==> src/rtl/load_store_unit_if.sv <==
`default_nettype none
// ============================================================================
// load_store_unit_if : request/response and data-RAM bundle of the LSU
// Revision: 1.0
// ============================================================================
interface load_store_unit_if;
    logic        req_valid;
    logic        req_ready;
    logic        req_we;
    logic [2:0]  req_funct3;
    logic [31:0] req_addr;
    logic [31:0] req_wdata;
    logic        resp_valid;
    logic [31:0] resp_rdata;
    logic        resp_err;
    logic        stall;
    logic        mem_request;
    logic        mem_w_en;
    logic [7:0]  mem_address;
    logic [3:0]  mem_masking;
    logic [31:0] mem_write_data;
    logic [31:0] mem_read_data;

    modport slave (
        input  req_valid, req_we, req_funct3, req_addr, req_wdata, mem_read_data,
        output req_ready, resp_valid, resp_rdata, resp_err, stall,
               mem_request, mem_w_en, mem_address, mem_masking, mem_write_data
    );

    modport master (
        output req_valid, req_we, req_funct3, req_addr, req_wdata, mem_read_data,
        input  req_ready, resp_valid, resp_rdata, resp_err, stall,
               mem_request, mem_w_en, mem_address, mem_masking, mem_write_data
    );
endinterface
`default_nettype wire

==> src/rtl/load_store_unit.sv <==
`default_nettype none
// ============================================================================
// load_store_unit : RV32I memory-stage access unit for a 256 x 32-bit RAM
// Revision: 1.0
// ============================================================================
module load_store_unit (
    input  logic                    clk,
    input  logic                    rst_n,
    load_store_unit_if.slave        bus
);
    typedef enum logic [1:0] {
        IDLE      = 2'd0,
        LOAD_WAIT = 2'd1,
        RESP      = 2'd2
    } state_e;

    state_e      state_q, state_d;
    logic [1:0]  lo_q, lo_d;
    logic [2:0]  f3_q, f3_d;
    logic [31:0] rdata_q, rdata_d;
    logic        err_q, err_d;

    logic        accept;
    logic        acc_err;
    logic [7:0]  ld_byte;
    logic [15:0] ld_half;
    logic [31:0] load_fmt;
    logic        unused_addr_bits;

    assign unused_addr_bits = ^bus.req_addr[31:10];

    assign bus.req_ready  = (state_q == IDLE);
    assign bus.stall      = bus.req_valid & ~bus.req_ready;
    assign accept         = bus.req_valid & bus.req_ready;
    assign bus.resp_valid = (state_q == RESP);
    assign bus.resp_err   = err_q & (state_q == RESP);
    assign bus.resp_rdata = rdata_q;

    always_comb begin
        acc_err = 1'b0;
        case (bus.req_funct3)
            3'd0:    acc_err = 1'b0;
            3'd1:    acc_err = bus.req_addr[0];
            3'd2:    acc_err = (bus.req_addr[1:0] != 2'b00);
            3'd4:    acc_err = bus.req_we;
            3'd5:    acc_err = bus.req_we | bus.req_addr[0];
            default: acc_err = 1'b1;
        endcase
    end

    // RAM port is live only in a legal accept cycle and never during reset
    always_comb begin
        bus.mem_request    = 1'b0;
        bus.mem_w_en       = 1'b0;
        bus.mem_address    = 8'd0;
        bus.mem_masking    = 4'b0000;
        bus.mem_write_data = 32'd0;
        if (accept && !acc_err && rst_n) begin
            bus.mem_request = 1'b1;
            bus.mem_address = bus.req_addr[9:2];
            if (bus.req_we) begin
                bus.mem_w_en = 1'b1;
                case (bus.req_funct3[1:0])
                    2'd0: begin
                        bus.mem_masking    = 4'b0001 << bus.req_addr[1:0];
                        bus.mem_write_data = {4{bus.req_wdata[7:0]}};
                    end
                    2'd1: begin
                        bus.mem_masking    = 4'b0011 << {bus.req_addr[1], 1'b0};
                        bus.mem_write_data = {2{bus.req_wdata[15:0]}};
                    end
                    default: begin
                        bus.mem_masking    = 4'b1111;
                        bus.mem_write_data = bus.req_wdata;
                    end
                endcase
            end
        end
    end

    always_comb begin
        ld_byte = 8'd0;
        case (lo_q)
            2'd0:    ld_byte = bus.mem_read_data[7:0];
            2'd1:    ld_byte = bus.mem_read_data[15:8];
            2'd2:    ld_byte = bus.mem_read_data[23:16];
            default: ld_byte = bus.mem_read_data[31:24];
        endcase
        ld_half = lo_q[1] ? bus.mem_read_data[31:16] : bus.mem_read_data[15:0];
        case (f3_q)
            3'd0:    load_fmt = {{24{ld_byte[7]}}, ld_byte};
            3'd4:    load_fmt = {24'd0, ld_byte};
            3'd1:    load_fmt = {{16{ld_half[15]}}, ld_half};
            3'd5:    load_fmt = {16'd0, ld_half};
            default: load_fmt = bus.mem_read_data;
        endcase
    end

    always_comb begin
        state_d = state_q;
        lo_d    = lo_q;
        f3_d    = f3_q;
        rdata_d = rdata_q;
        err_d   = err_q;
        case (state_q)
            IDLE: begin
                if (accept) begin
                    err_d = acc_err;
                    if (acc_err || bus.req_we) begin
                        rdata_d = 32'd0;
                        state_d = RESP;
                    end else begin
                        lo_d    = bus.req_addr[1:0];
                        f3_d    = bus.req_funct3;
                        state_d = LOAD_WAIT;
                    end
                end
            end
            LOAD_WAIT: begin
                rdata_d = load_fmt;
                state_d = RESP;
            end
            RESP:    state_d = IDLE;
            default: state_d = IDLE;
        endcase
    end

    always_ff @(posedge clk or negedge rst_n) begin
        if (!rst_n) begin
            state_q <= IDLE;
            lo_q    <= 2'd0;
            f3_q    <= 3'd0;
            rdata_q <= 32'd0;
            err_q   <= 1'b0;
        end else begin
            state_q <= state_d;
            lo_q    <= lo_d;
            f3_q    <= f3_d;
            rdata_q <= rdata_d;
            err_q   <= err_d;
        end
    end
endmodule
`default_nettype wire

==> src/flat_wrapper.sv <==
// flat-port wrapper written by rule: the top's interface ports become plain ports
module load_store_unit_flat 
  (clk, rst_n, bus_req_valid, bus_req_we, bus_req_funct3, bus_req_addr, bus_req_wdata, bus_mem_read_data, bus_req_ready, bus_resp_valid, bus_resp_rdata, bus_resp_err, bus_stall, bus_mem_request, bus_mem_w_en, bus_mem_address, bus_mem_masking, bus_mem_write_data);
  load_store_unit_if bus_i ();
  input  logic clk;
  input  logic rst_n;
  input wire logic [$bits(bus_i.req_valid)-1:0] bus_req_valid;
  input wire logic [$bits(bus_i.req_we)-1:0] bus_req_we;
  input wire logic [$bits(bus_i.req_funct3)-1:0] bus_req_funct3;
  input wire logic [$bits(bus_i.req_addr)-1:0] bus_req_addr;
  input wire logic [$bits(bus_i.req_wdata)-1:0] bus_req_wdata;
  input wire logic [$bits(bus_i.mem_read_data)-1:0] bus_mem_read_data;
  output wire logic [$bits(bus_i.req_ready)-1:0] bus_req_ready;
  output wire logic [$bits(bus_i.resp_valid)-1:0] bus_resp_valid;
  output wire logic [$bits(bus_i.resp_rdata)-1:0] bus_resp_rdata;
  output wire logic [$bits(bus_i.resp_err)-1:0] bus_resp_err;
  output wire logic [$bits(bus_i.stall)-1:0] bus_stall;
  output wire logic [$bits(bus_i.mem_request)-1:0] bus_mem_request;
  output wire logic [$bits(bus_i.mem_w_en)-1:0] bus_mem_w_en;
  output wire logic [$bits(bus_i.mem_address)-1:0] bus_mem_address;
  output wire logic [$bits(bus_i.mem_masking)-1:0] bus_mem_masking;
  output wire logic [$bits(bus_i.mem_write_data)-1:0] bus_mem_write_data;
  assign bus_i.req_valid = bus_req_valid;
  assign bus_i.req_we = bus_req_we;
  assign bus_i.req_funct3 = bus_req_funct3;
  assign bus_i.req_addr = bus_req_addr;
  assign bus_i.req_wdata = bus_req_wdata;
  assign bus_i.mem_read_data = bus_mem_read_data;
  assign bus_req_ready = bus_i.req_ready;
  assign bus_resp_valid = bus_i.resp_valid;
  assign bus_resp_rdata = bus_i.resp_rdata;
  assign bus_resp_err = bus_i.resp_err;
  assign bus_stall = bus_i.stall;
  assign bus_mem_request = bus_i.mem_request;
  assign bus_mem_w_en = bus_i.mem_w_en;
  assign bus_mem_address = bus_i.mem_address;
  assign bus_mem_masking = bus_i.mem_masking;
  assign bus_mem_write_data = bus_i.mem_write_data;
  load_store_unit u_core (.clk(clk), .rst_n(rst_n), .bus(bus_i));
endmodule
==> config.mk <==
export PLATFORM = asap7
export DESIGN_NAME = load_store_unit_flat
export DESIGN_NICKNAME = d
export VERILOG_FILES = /design/src/rtl/load_store_unit_if.sv /design/src/rtl/load_store_unit.sv /design/src/flat_wrapper.sv
export SDC_FILE = /design/constraint.sdc
export NUM_CORES = 1
export LEC_CHECK = 0
export BUFFER_PORTS_ARGS = -buffer_cell BUFx2_ASAP7_75t_R
export CAP_MARGIN = 20
export CORE_ASPECT_RATIO = 2
export CORE_UTILIZATION = 45
export CORNER = BC
export CTS_CLUSTER_SIZE = 20
export DETAILED_ROUTE_END_ITERATION = 10
export PLACE_DENSITY_LB_ADDON = 0.25
export SLEW_MARGIN = 20
export SYNTH_ARGS = -nofsm -noshare
export SYNTH_HDL_FRONTEND = slang
export SYNTH_SLANG_ARGS = --single-unit
==> constraint.sdc <==
# times in ps, capacitances in fF
create_clock -name clk -period 500 [get_ports clk]
set_input_delay 125 -clock clk [delete_from_list [all_inputs] [get_ports clk]]
set_output_delay 125 -clock clk [all_outputs]
set_load 0.5 [all_outputs]
==> impl_metrics.csv, run 1 <==
group,metric,value,unit
synth,ys_seq_elements,40,
drt,via_count,4527,
timing,setup_viol,0,
place,dp_slack,61.1,ps
cells_and_area,stdcell_area,62.8,µm²
clock_tree,clkLatencyLatePin,42,ps
timing,hold_slack,38.7,ps
die,start_util,0.461,
power,power.leakage,33.8,nW
timing,period_share,0.884,
power,power,0.443,mW
synth,syn_area,47.4,µm²
synth,ys_seq_area_frac,0.320,
cells_and_area,drive_gt1_frac,0.534,
die,die_w,9.26,µm
synth,synth.top_cell.area_share,0.320,
cells_and_area,antenna-diode-count,0,
timing,grt_setup_unrepaired,"no",
place,gp_congestion,0.562,
die,dieHeight,16.5,µm
power,power.density_cell_area,7050,mW/mm²
worst_setup_path,required,375,ps
cells_and_area,fillers,622,
cells_and_area,layout.cells.non_filler,683,
die,row_count,53,
clock_tree,cts_made_buffers,5,
synth,synth_async_sr_flop_share,1.00,
drt,top_layer_used,"M5",
clock_tree,cts-hold-fix-buffers,0,
worst_setup_path,cp_max_fo,37,
place,place_inst,675,
synth,synthTopCellsByCount,"71 x AND2x2, 62 x INVx1, 44 x AO21x1",
clock_tree,htreeDepth,2,
global_route,grt_pass1_wl,2.07,mm
global_route,grt_max_degree,41,
timing,fin_ws,58.1,ps
place,dpl_cell_area,61.8,µm²
drt,postRouteWirelength,1.35,mm
die,ios,185,
clock_tree,path_clk_slew,18,ps
drt,firstDrtPassIters,4,
worst_setup_path,cp-start-kind,"input pin",
synth,synth_flop_cell,"DFFASRHQNx1",
synth,synthDistinctLibCells,31,
drt,routed-wl-m3,711,µm
worst_setup_path,critical_path_class,"input pin to output pin",
timing,period_needed,442,ps
clock_tree,root_buffer,"BUFx4",
timing,timing.final.hold_violations,0,
synth,syn_avg_cell_area,0.121,µm²
timing,fmax,2260,MHz
job,drv_cap,0,
drt,wl_m4,155,µm
synth,synth.area.top_cells,"DFFASRHQNx1 32%, AND2x2 13%, AO21x1 8.1%, OA211x2 7.9%, OAI22x1 6.1%",
place,io_buffers,162,
timing,worstMarginPinSlew,180,ps
clock_tree,cts-resized-gates,0,
cells_and_area,nNetsFinal,679,
worst_setup_path,endpoint_kind,"output pin",
drt,drc_errors,0,
clock_tree,cts_tree,"built",
timing,relSlewSlack,0.436,
timing,slew_violations,0,
drt,routedWlPerCell,1.98,µm
global_route,globalRouteTotalUtil,0.105,
place,dpl.hpwl,1.10,mm
die,coreArea,103,µm²
run_status,status,"complete, no violations",
synth,yosysWarnings,1,
drt,ant_nets,0,
synth,synth_largest_area_cell,"DFFASRHQNx1",
synth,yosysMostFrequentCell,"AND2x2",
drt,drt_iter0_markers,53,
cells_and_area,utilization,0.611,
power,vdd_drop_max,1590,µV
timing,finalSetupTns,0,ps
global_route,first_global_vias,4256,
clock_tree,postCtsSetupRepairBufs,0,
worst_setup_path,critPathArrivalTime,317,ps
die,die-area,153,µm²
cells_and_area,area_delta_synth_final,32.3,%
synth,synthCells,392,
clock_tree,cts.path.max_buffers,2,
timing,fin_worst_skew,2.45,ps
worst_hold_path,hp-class,"register to register",
drt,wl_m2,379,µm
global_route,overflow,0,
drt,routed_via_density,6.63,
clock_tree,cts.sinks,40,
-- cell families after synthesis --
logic type,count (synthesis),share of synthesized area
other,1,0.000922
AO/OA/AOI/OAI,151,0.358
buffers and inverters,90,0.111
flip-flops,40,0.320
AND/OR/NAND/NOR,110,0.210
-- worst max-delay path: stages --
cell and delay (ps):
BUFx2 25, OR4x1 34, NAND2x1 15, AND5x2 63
OA211x2 30, BUFx2 13
-- metal layers --
metal,up-vias,global-route usage
M7,-,0
M6,0,0
M5,0,0.0534
M4,92,0.0414
M3,358,0.240
M2,2377,0.178
M1,1700,-
-- cell usage in the layout (no fill, tap or decap), types with 8 or more instances in the layout --
| cell type | Yosys | final |
|---|---|---|
| AND2x2 | 71 | 71 |
| AO21x1 | 44 | 44 |
| AO221x1 | 8 | 8 |
| AO32x1 | 22 | 22 |
| BUFx2 | 17 | 162 |
| DFFASRHQNx1 | 40 | 40 |
| INVx1 | 62 | 62 |
| OA211x2 | 32 | 32 |
| OA21x2 | 16 | 16 |
| OAI22x1 | 20 | 20 |
| OR2x2 | 10 | 10 |
| TIEHIx1 | 1 | 40 |
-- power by group --
part / internal, mW / leakage [nW] / total (mW) / switching, mW
logic: 0.122 / 28.9 / 0.234 / 0.111
clock network: 0.0429 / 0.734 / 0.0833 / 0.0404
registers: 0.106 / 4.18 / 0.125 / 0.0191
total: 0.272 / 33.8 / 0.443 / 0.171
-- sequential cells by signal, indices dropped and copies added, names as in the netlist --
signal	count
u_core.state_q	2
u_core.f3_q	3
u_core.lo_q	2
u_core.err_q	1
u_core.bus.resp_rdata	32
-- cell type report --
type	instances	area [µm²]	share of cell area
timing repair buffer	165	12.1	0.192
tie	40	1.75	0.0279
inverter	63	2.81	0.0448
sequential	40	15.2	0.242
multi-input combinational	261	26.9	0.429
tap	106	3.09	0.0492
clock buffer	7	0.860	0.0137
clock inverter	1	0.0729	0.00116
-- final timing paths --
check | startpoint | end | slack [ps] | depth (start not counted)
max in group asynchronous | rst_n | u_core.bus.resp_rdata[31] | 359 | 2
hold / removal | u_core.bus.resp_rdata[25] | u_core.bus.resp_rdata[25] | 39 | 1
setup / recovery | bus_req_funct3[0] | bus_mem_write_data[27] | 58 | 6
min in group asynchronous | rst_n | u_core.lo_q[1] | 108 | 2
hold reg to reg | u_core.bus.resp_rdata[25] | u_core.bus.resp_rdata[25] | 39 | 1
setup reg to reg | u_core.lo_q[0] | u_core.bus.resp_rdata[21] | 243 | 5
(Power assumes the default switching activity.)
==> run 2: changes to the inputs <==
--- a/config.mk
+++ b/config.mk
@@ -10,8 +10,10 @@
 export CORE_ASPECT_RATIO = 2
 export CORE_UTILIZATION = 45
 export CORNER = BC
+export CTS_BUF_LIST = BUFx8_ASAP7_75t_R BUFx16f_ASAP7_75t_R
 export CTS_CLUSTER_SIZE = 20
 export DETAILED_ROUTE_END_ITERATION = 10
+export MAX_ROUTING_LAYER = M5
 export PLACE_DENSITY_LB_ADDON = 0.25
 export SLEW_MARGIN = 20
 export SYNTH_ARGS = -nofsm -noshare
==> impl_metrics.csv, run 2 (synthesized netlist as in run 1, its figures left out) <==
group,metric,value,unit
timing,timing.final.hold_violations,0,
clock_tree,htreeDepth,2,
clock_tree,clkLatencyLatePin,37,ps
place,dpl.hpwl,1.10,mm
die,start_util,0.461,
die,dieHeight,16.5,µm
clock_tree,cts_tree,"built",
clock_tree,root_buffer,"BUFx8",
power,internal_power,0.277,mW
place,io_buffers,162,
place,gp_congestion,0.604,
cells_and_area,drive_gt1_frac,0.534,
cells_and_area,antenna-diode-count,0,
global_route,grt_use_m3,0.244,
drt,via_count,4426,
clock_tree,cts.sinks,40,
global_route,globalRouteTotalUtil,0.139,
timing,setup_viol,0,
power,power_frac_clock,0.207,
worst_setup_path,critical_path_class,"input pin to output pin",
global_route,grt_pass1_wl,2.08,mm
cells_and_area,area_delta_synth_final,32.7,%
die,row_count,53,
drt,drc_errors,0,
global_route,first_global_vias,4332,
worst_setup_path,cp_common_cell,"BUFx2",
timing,finalSetupTns,0,ps
die,die-area,153,µm²
timing,worstMarginPinSlew,174,ps
worst_hold_path,hp-start,"u_core.bus.resp_rdata[25]",
clock_tree,cts_made_buffers,5,
drt,drt_iter0_markers,93,
clock_tree,path_clk_slew,13,ps
cells_and_area,largest_reg_flops,32,
power,p_seq_frac,0.279,
worst_setup_path,cp-start-kind,"input pin",
cells_and_area,nNetsFinal,679,
timing,fmax,2260,MHz
power,p_sw,0.175,mW
global_route,grt_use_m2,0.185,
power,power,0.452,mW
cells_and_area,fillers,608,
clock_tree,cts-hold-fix-buffers,0,
worst_setup_path,startpoint,"bus_req_funct3[0]",
clock_tree,postCtsSetupRepairBufs,0,
global_route,grt_util_m4,0.0347,
clock_tree,cts.path.max_buffers,2,
global_route,busiest_layer,"M3",
global_route,overflow,0,
power,power.density_cell_area,7190,mW/mm²
timing,relSlewSlack,0.456,
drt,routed_via_density,6.48,
timing,grt_setup_unrepaired,"no",
worst_setup_path,endpoint_kind,"output pin",
worst_setup_path,critical_path.slowest_cell,"AND5x2",
cells_and_area,final_cell_mix,"162 x BUFx2, 71 x AND2x2, 62 x INVx1",
power,p_sw_frac,0.387,
die,coreArea,103,µm²
cells_and_area,stdcell_area,62.9,µm²
timing,period_needed,442,ps
power,power.leakage,34.0,nW
worst_setup_path,r2r_start,"u_core.lo_q[0]",
timing,fin_worst_skew,2.25,ps
cells_and_area,layout_commonest_cell,"BUFx2",
timing,slew_violations,0,
worst_setup_path,critPathArrivalTime,317,ps
place,dp_slack,62.1,ps
cells_and_area,multi_input_area,26.9,µm²
worst_hold_path,hp-class,"register to register",
cells_and_area,seqCellArea,15.2,µm²
power,comb_power_share,0.515,
clock_tree,cts-resized-gates,0,
place,dpl_cell_area,61.8,µm²
worst_setup_path,required,375,ps
drt,firstDrtPassIters,4,
drt,ant_nets,0,
timing,fin_ws,58.4,ps
die,ios,185,
job,drv_cap,0,
worst_setup_path,worstPathCellList,"BUFx2, OR4x1, NAND2x1, AND5x2, OA211x2, BUFx2",
die,die_w,9.26,µm
drt,postRouteWirelength,1.34,mm
global_route,grt_max_degree,41,
timing,period_share,0.883,
drt,routedWlPerCell,1.96,µm
run_status,status,"complete, no violations",
power,vdd_drop_max,2040,µV
worst_setup_path,slowest_delay,61,ps
worst_setup_path,cp_max_fo,37,
==> run 2: critical path: cells and delay by family <==
| kind | cells | cell delay, ps |
|---|---|---|
| and+or+nand+nor | 3 | 111 |
| AOI/OAI and AO/OA | 1 | 30 |
| buffers and inverters | 2 | 38 |
==> run 2: path summary, 6_finish.rpt <==
check / end / slack [ps] / cells past startpoint
setup / recovery: bus_mem_write_data[27] / 58 / 6
hold / removal: u_core.bus.resp_rdata[25] / 39 / 1
setup reg to reg: u_core.bus.resp_rdata[21] / 242 / 5
hold reg to reg: u_core.bus.resp_rdata[25] / 39 / 1
max in group asynchronous: u_core.bus.resp_rdata[20] / 352 / 2
min in group asynchronous: u_core.lo_q[0] / 113 / 2
==> run 2: layer usage <==
layer  wire [µm]  up-vias
M6             0        0
M2           391     2313
M1             -     1700
M3           713      329
M4           137       84
M7             0        -
M5            98        0
==> run 2: layout make-up <==
| cell class | instances | share of cell area |
|---|---|---|
| Clock buffer | 5 | 0.0139 |
| Clock inverter | 3 | 0.00348 |
| Inverter | 63 | 0.0447 |
| Multi-Input combinational cell | 261 | 0.428 |
| Sequential cell | 40 | 0.241 |
| Tap cell | 106 | 0.0491 |
| Tie cell | 40 | 0.0278 |
| Timing Repair Buffer | 165 | 0.192 |
==> run 2: metrics by stage <==
stage | util | hold WS, ps | std cells
after global placement | 0.602 | 38.5 | 675
final | 0.612 | 38.9 | 683
after global routing | 0.612 | 39.4 | 683
after floorplan | - | 37.2 | 431
after CTS | 0.612 | 38.9 | 683
after detailed placement | 0.602 | 38.6 | 675
==> run 2: power groups by stage <==
stage	sequential (mW)	combinational, mW	clock, mW
floorplan	0.120	0.195	0
global placement	0.128	0.230	0
detailed placement	0.128	0.232	0
CTS	0.126	0.232	0.0938
global route	0.127	0.242	0.0967
finish	0.126	0.233	0.0936
==> run 3: changes to the inputs <==
--- a/config.mk
+++ b/config.mk
@@ -5,6 +5,7 @@
 export SDC_FILE = /design/constraint.sdc
 export NUM_CORES = 1
 export LEC_CHECK = 0
+export ABC_AREA = 1
 export BUFFER_PORTS_ARGS = -buffer_cell BUFx2_ASAP7_75t_R
 export CAP_MARGIN = 20
 export CORE_ASPECT_RATIO = 2
==> impl_metrics.csv, run 3 <==
group,metric,value,unit
die,ios,185,
cells_and_area,drive_gt1_frac,0.353,
die,dieHeight,17.7,µm
synth,syn_avg_cell_area,0.119,µm²
worst_setup_path,critPathTopFamily,"buffers and inverters",
synth,synth_async_sr_flop_share,1.00,
worst_hold_path,hp-class,"register to register",
worst_setup_path,critPathBufInv,3,
die,start_util,0.455,
clock_tree,cts_made_buffers,5,
clock_tree,cts.path.max_buffers,2,
power,vdd_drop_max,2290,µV
die,die-area,175,µm²
drt,postRouteWirelength,1.28,mm
synth,synthTopCellsByCount,"68 x INVx1, 64 x NAND2x1, 57 x OAI21x1",
synth,synth.top_cell.area_share,0.272,
run_status,status,"complete, no violations",
timing,setup_viol,0,
power,power.leakage,37.2,nW
timing,fin_worst_skew,2.01,ps
timing,fmax,2190,MHz
cells_and_area,antenna-diode-count,0,
synth,synth_largest_area_cell,"DFFASRHQNx1",
global_route,grt_pass1_wl,2.04,mm
clock_tree,htreeDepth,2,
synth,synthCells,469,
clock_tree,cts_tree,"built",
timing,slew_violations,0,
worst_setup_path,crit_cells,7,
worst_setup_path,cp-start-kind,"input pin",
drt,routedWlPerCell,1.66,µm
worst_setup_path,cp_max_fo,37,
power,power.density_cell_area,7380,mW/mm²
drt,ant_nets,0,
timing,timing.final.hold_violations,0,
global_route,grt_max_degree,41,
timing,period_needed,456,ps
clock_tree,path_clk_slew,12,ps
worst_setup_path,worstPathCellList,"BUFx2, NOR2x1, AO32x1, NAND3x1, BUFx3, NOR2x1, BUFx2",
timing,relSlewSlack,0.303,
drt,firstDrtPassIters,4,
place,place_inst,762,
die,row_count,58,
synth,syn_area,55.8,µm²
worst_setup_path,critical_path.slowest_cell,"AO32x1",
clock_tree,cts-hold-fix-buffers,0,
synth,synth.area.top_cells,"DFFASRHQNx1 27%, OAI21x1 12%, NAND2x1 10%, NOR2x1 8.6%, AOI21x1 7.3%",
clock_tree,postCtsSetupRepairBufs,0,
timing,worstMarginPinSlew,223,ps
timing,period_share,0.911,
drt,via_count,4547,
cells_and_area,layout_commonest_cell,"BUFx2",
synth,synth_flop_cell,"DFFASRHQNx1",
job,drv_cap,0,
drt,routed_via_density,5.91,
cells_and_area,fillers,729,
worst_setup_path,required,375,ps
synth,ys_seq_elements,40,
clock_tree,clkLatencyLatePin,37,ps
timing,finalSetupTns,0,ps
cells_and_area,area_delta_synth_final,28.1,%
worst_hold_path,min_path_cells,1,
clock_tree,cts-resized-gates,0,
worst_setup_path,rr_worst_depth,6,
synth,synthDistinctLibCells,28,
clock_tree,cts.sinks,40,
drt,drt_iter0_markers,91,
synth,yosysMostFrequentCell,"INVx1",
synth,ys_seq_area_frac,0.272,
clock_tree,root_buffer,"BUFx8",
synth,yosysWarnings,1,
global_route,globalRouteTotalUtil,0.116,
worst_setup_path,critPathArrivalTime,331,ps
worst_setup_path,critical_path_class,"input pin to output pin",
place,io_buffers,162,
global_route,overflow,0,
drt,drc_errors,0,
cells_and_area,largest_reg_flops,32,
cells_and_area,layout.cells.non_filler,770,
cells_and_area,nNetsFinal,756,
worst_setup_path,endpoint_kind,"output pin",
timing,grt_setup_unrepaired,"no",
place,dpl.hpwl,1.05,mm
die,coreArea,123,µm²
global_route,first_global_vias,4381,
die,die_w,9.87,µm
cells_and_area,final_cell_mix,"162 x BUFx2, 69 x INVx1, 64 x NAND2x1",
place,gp_congestion,0.581,
worst_setup_path,slowest_delay,48,ps
-- run 3: per-stage QoR --
step | hold WS (ps) | cell area, µm² | utilization | total power, mW | worst slack (ps)
2_1_floorplan | 36.9 | 57.5 | - | 0.387 | 117
3_3_place_gp | 38.1 | 70.3 | 0.573 | 0.432 | 54.9
3_5_place_dp | 38.3 | 70.3 | 0.573 | 0.434 | 53.9
4_1_cts | 38.6 | 71.4 | 0.582 | 0.530 | 54.0
5_1_grt | 39.4 | 71.4 | 0.582 | 0.549 | 37.0
6_report | 38.4 | 71.4 | 0.582 | 0.527 | 44.3
-- run 3: area by class of cell --
cell class / count / area (µm²) / share of cell area
multi-input cells: 329 / 34.6 / 0.484
flip-flops and latches: 40 / 15.2 / 0.212
repair buffers: 169 / 12.4 / 0.174
well taps: 116 / 3.38 / 0.0474
inverters: 68 / 2.99 / 0.0419
tie cells: 40 / 1.75 / 0.0245
clock buffers: 6 / 1.05 / 0.0147
clock inverters: 2 / 0.0875 / 0.00123
-- run 3: report_power, final --
| part | internal [mW] | switching [mW] |
|---|---|---|
| Combinational | 0.121 | 0.174 |
| Sequential | 0.106 | 0.0307 |
| Clock | 0.0551 | 0.0405 |
-- run 3: cell families after synthesis --
family	after synthesis	synth area share
flops	40	0.272
buf+inv	99	0.107
compound gates	144	0.291
xor+xnor	2	0.00575
other cells	1	0.000785
simple gates	183	0.323
-- run 3: layer usage --
metal / share of wire / up-vias / routed length (µm) / track usage
M2: 0.37 / 2328 / 468 / 0.199
M4: 0.088 / 96 / 112 / 0.0250
M5: 0.075 / 0 / 96 / 0.0436
M6: 0 / 0 / 0 / -
M3: 0.47 / 288 / 602 / 0.171
M1: - / 1835 / - / -
M7: 0 / - / 0 / -
-- run 3: path summary, 6_finish.rpt --
| kind | to | startpoint | slack [ps] |
|---|---|---|---|
| hold reg to reg | u_core.bus.resp_rdata[3] | u_core.bus.resp_rdata[3] | 38 |
| setup reg to reg | u_core.bus.resp_rdata[15] | u_core.state_q[1] | 214 |
| setup / recovery | bus_mem_write_data[10] | bus_req_funct3[0] | 44 |
| hold / removal | u_core.bus.resp_rdata[3] | u_core.bus.resp_rdata[3] | 38 |
| max in group asynchronous | u_core.bus.resp_rdata[31] | rst_n | 364 |
| min in group asynchronous | u_core.bus.resp_rdata[0] | rst_n | 113 |
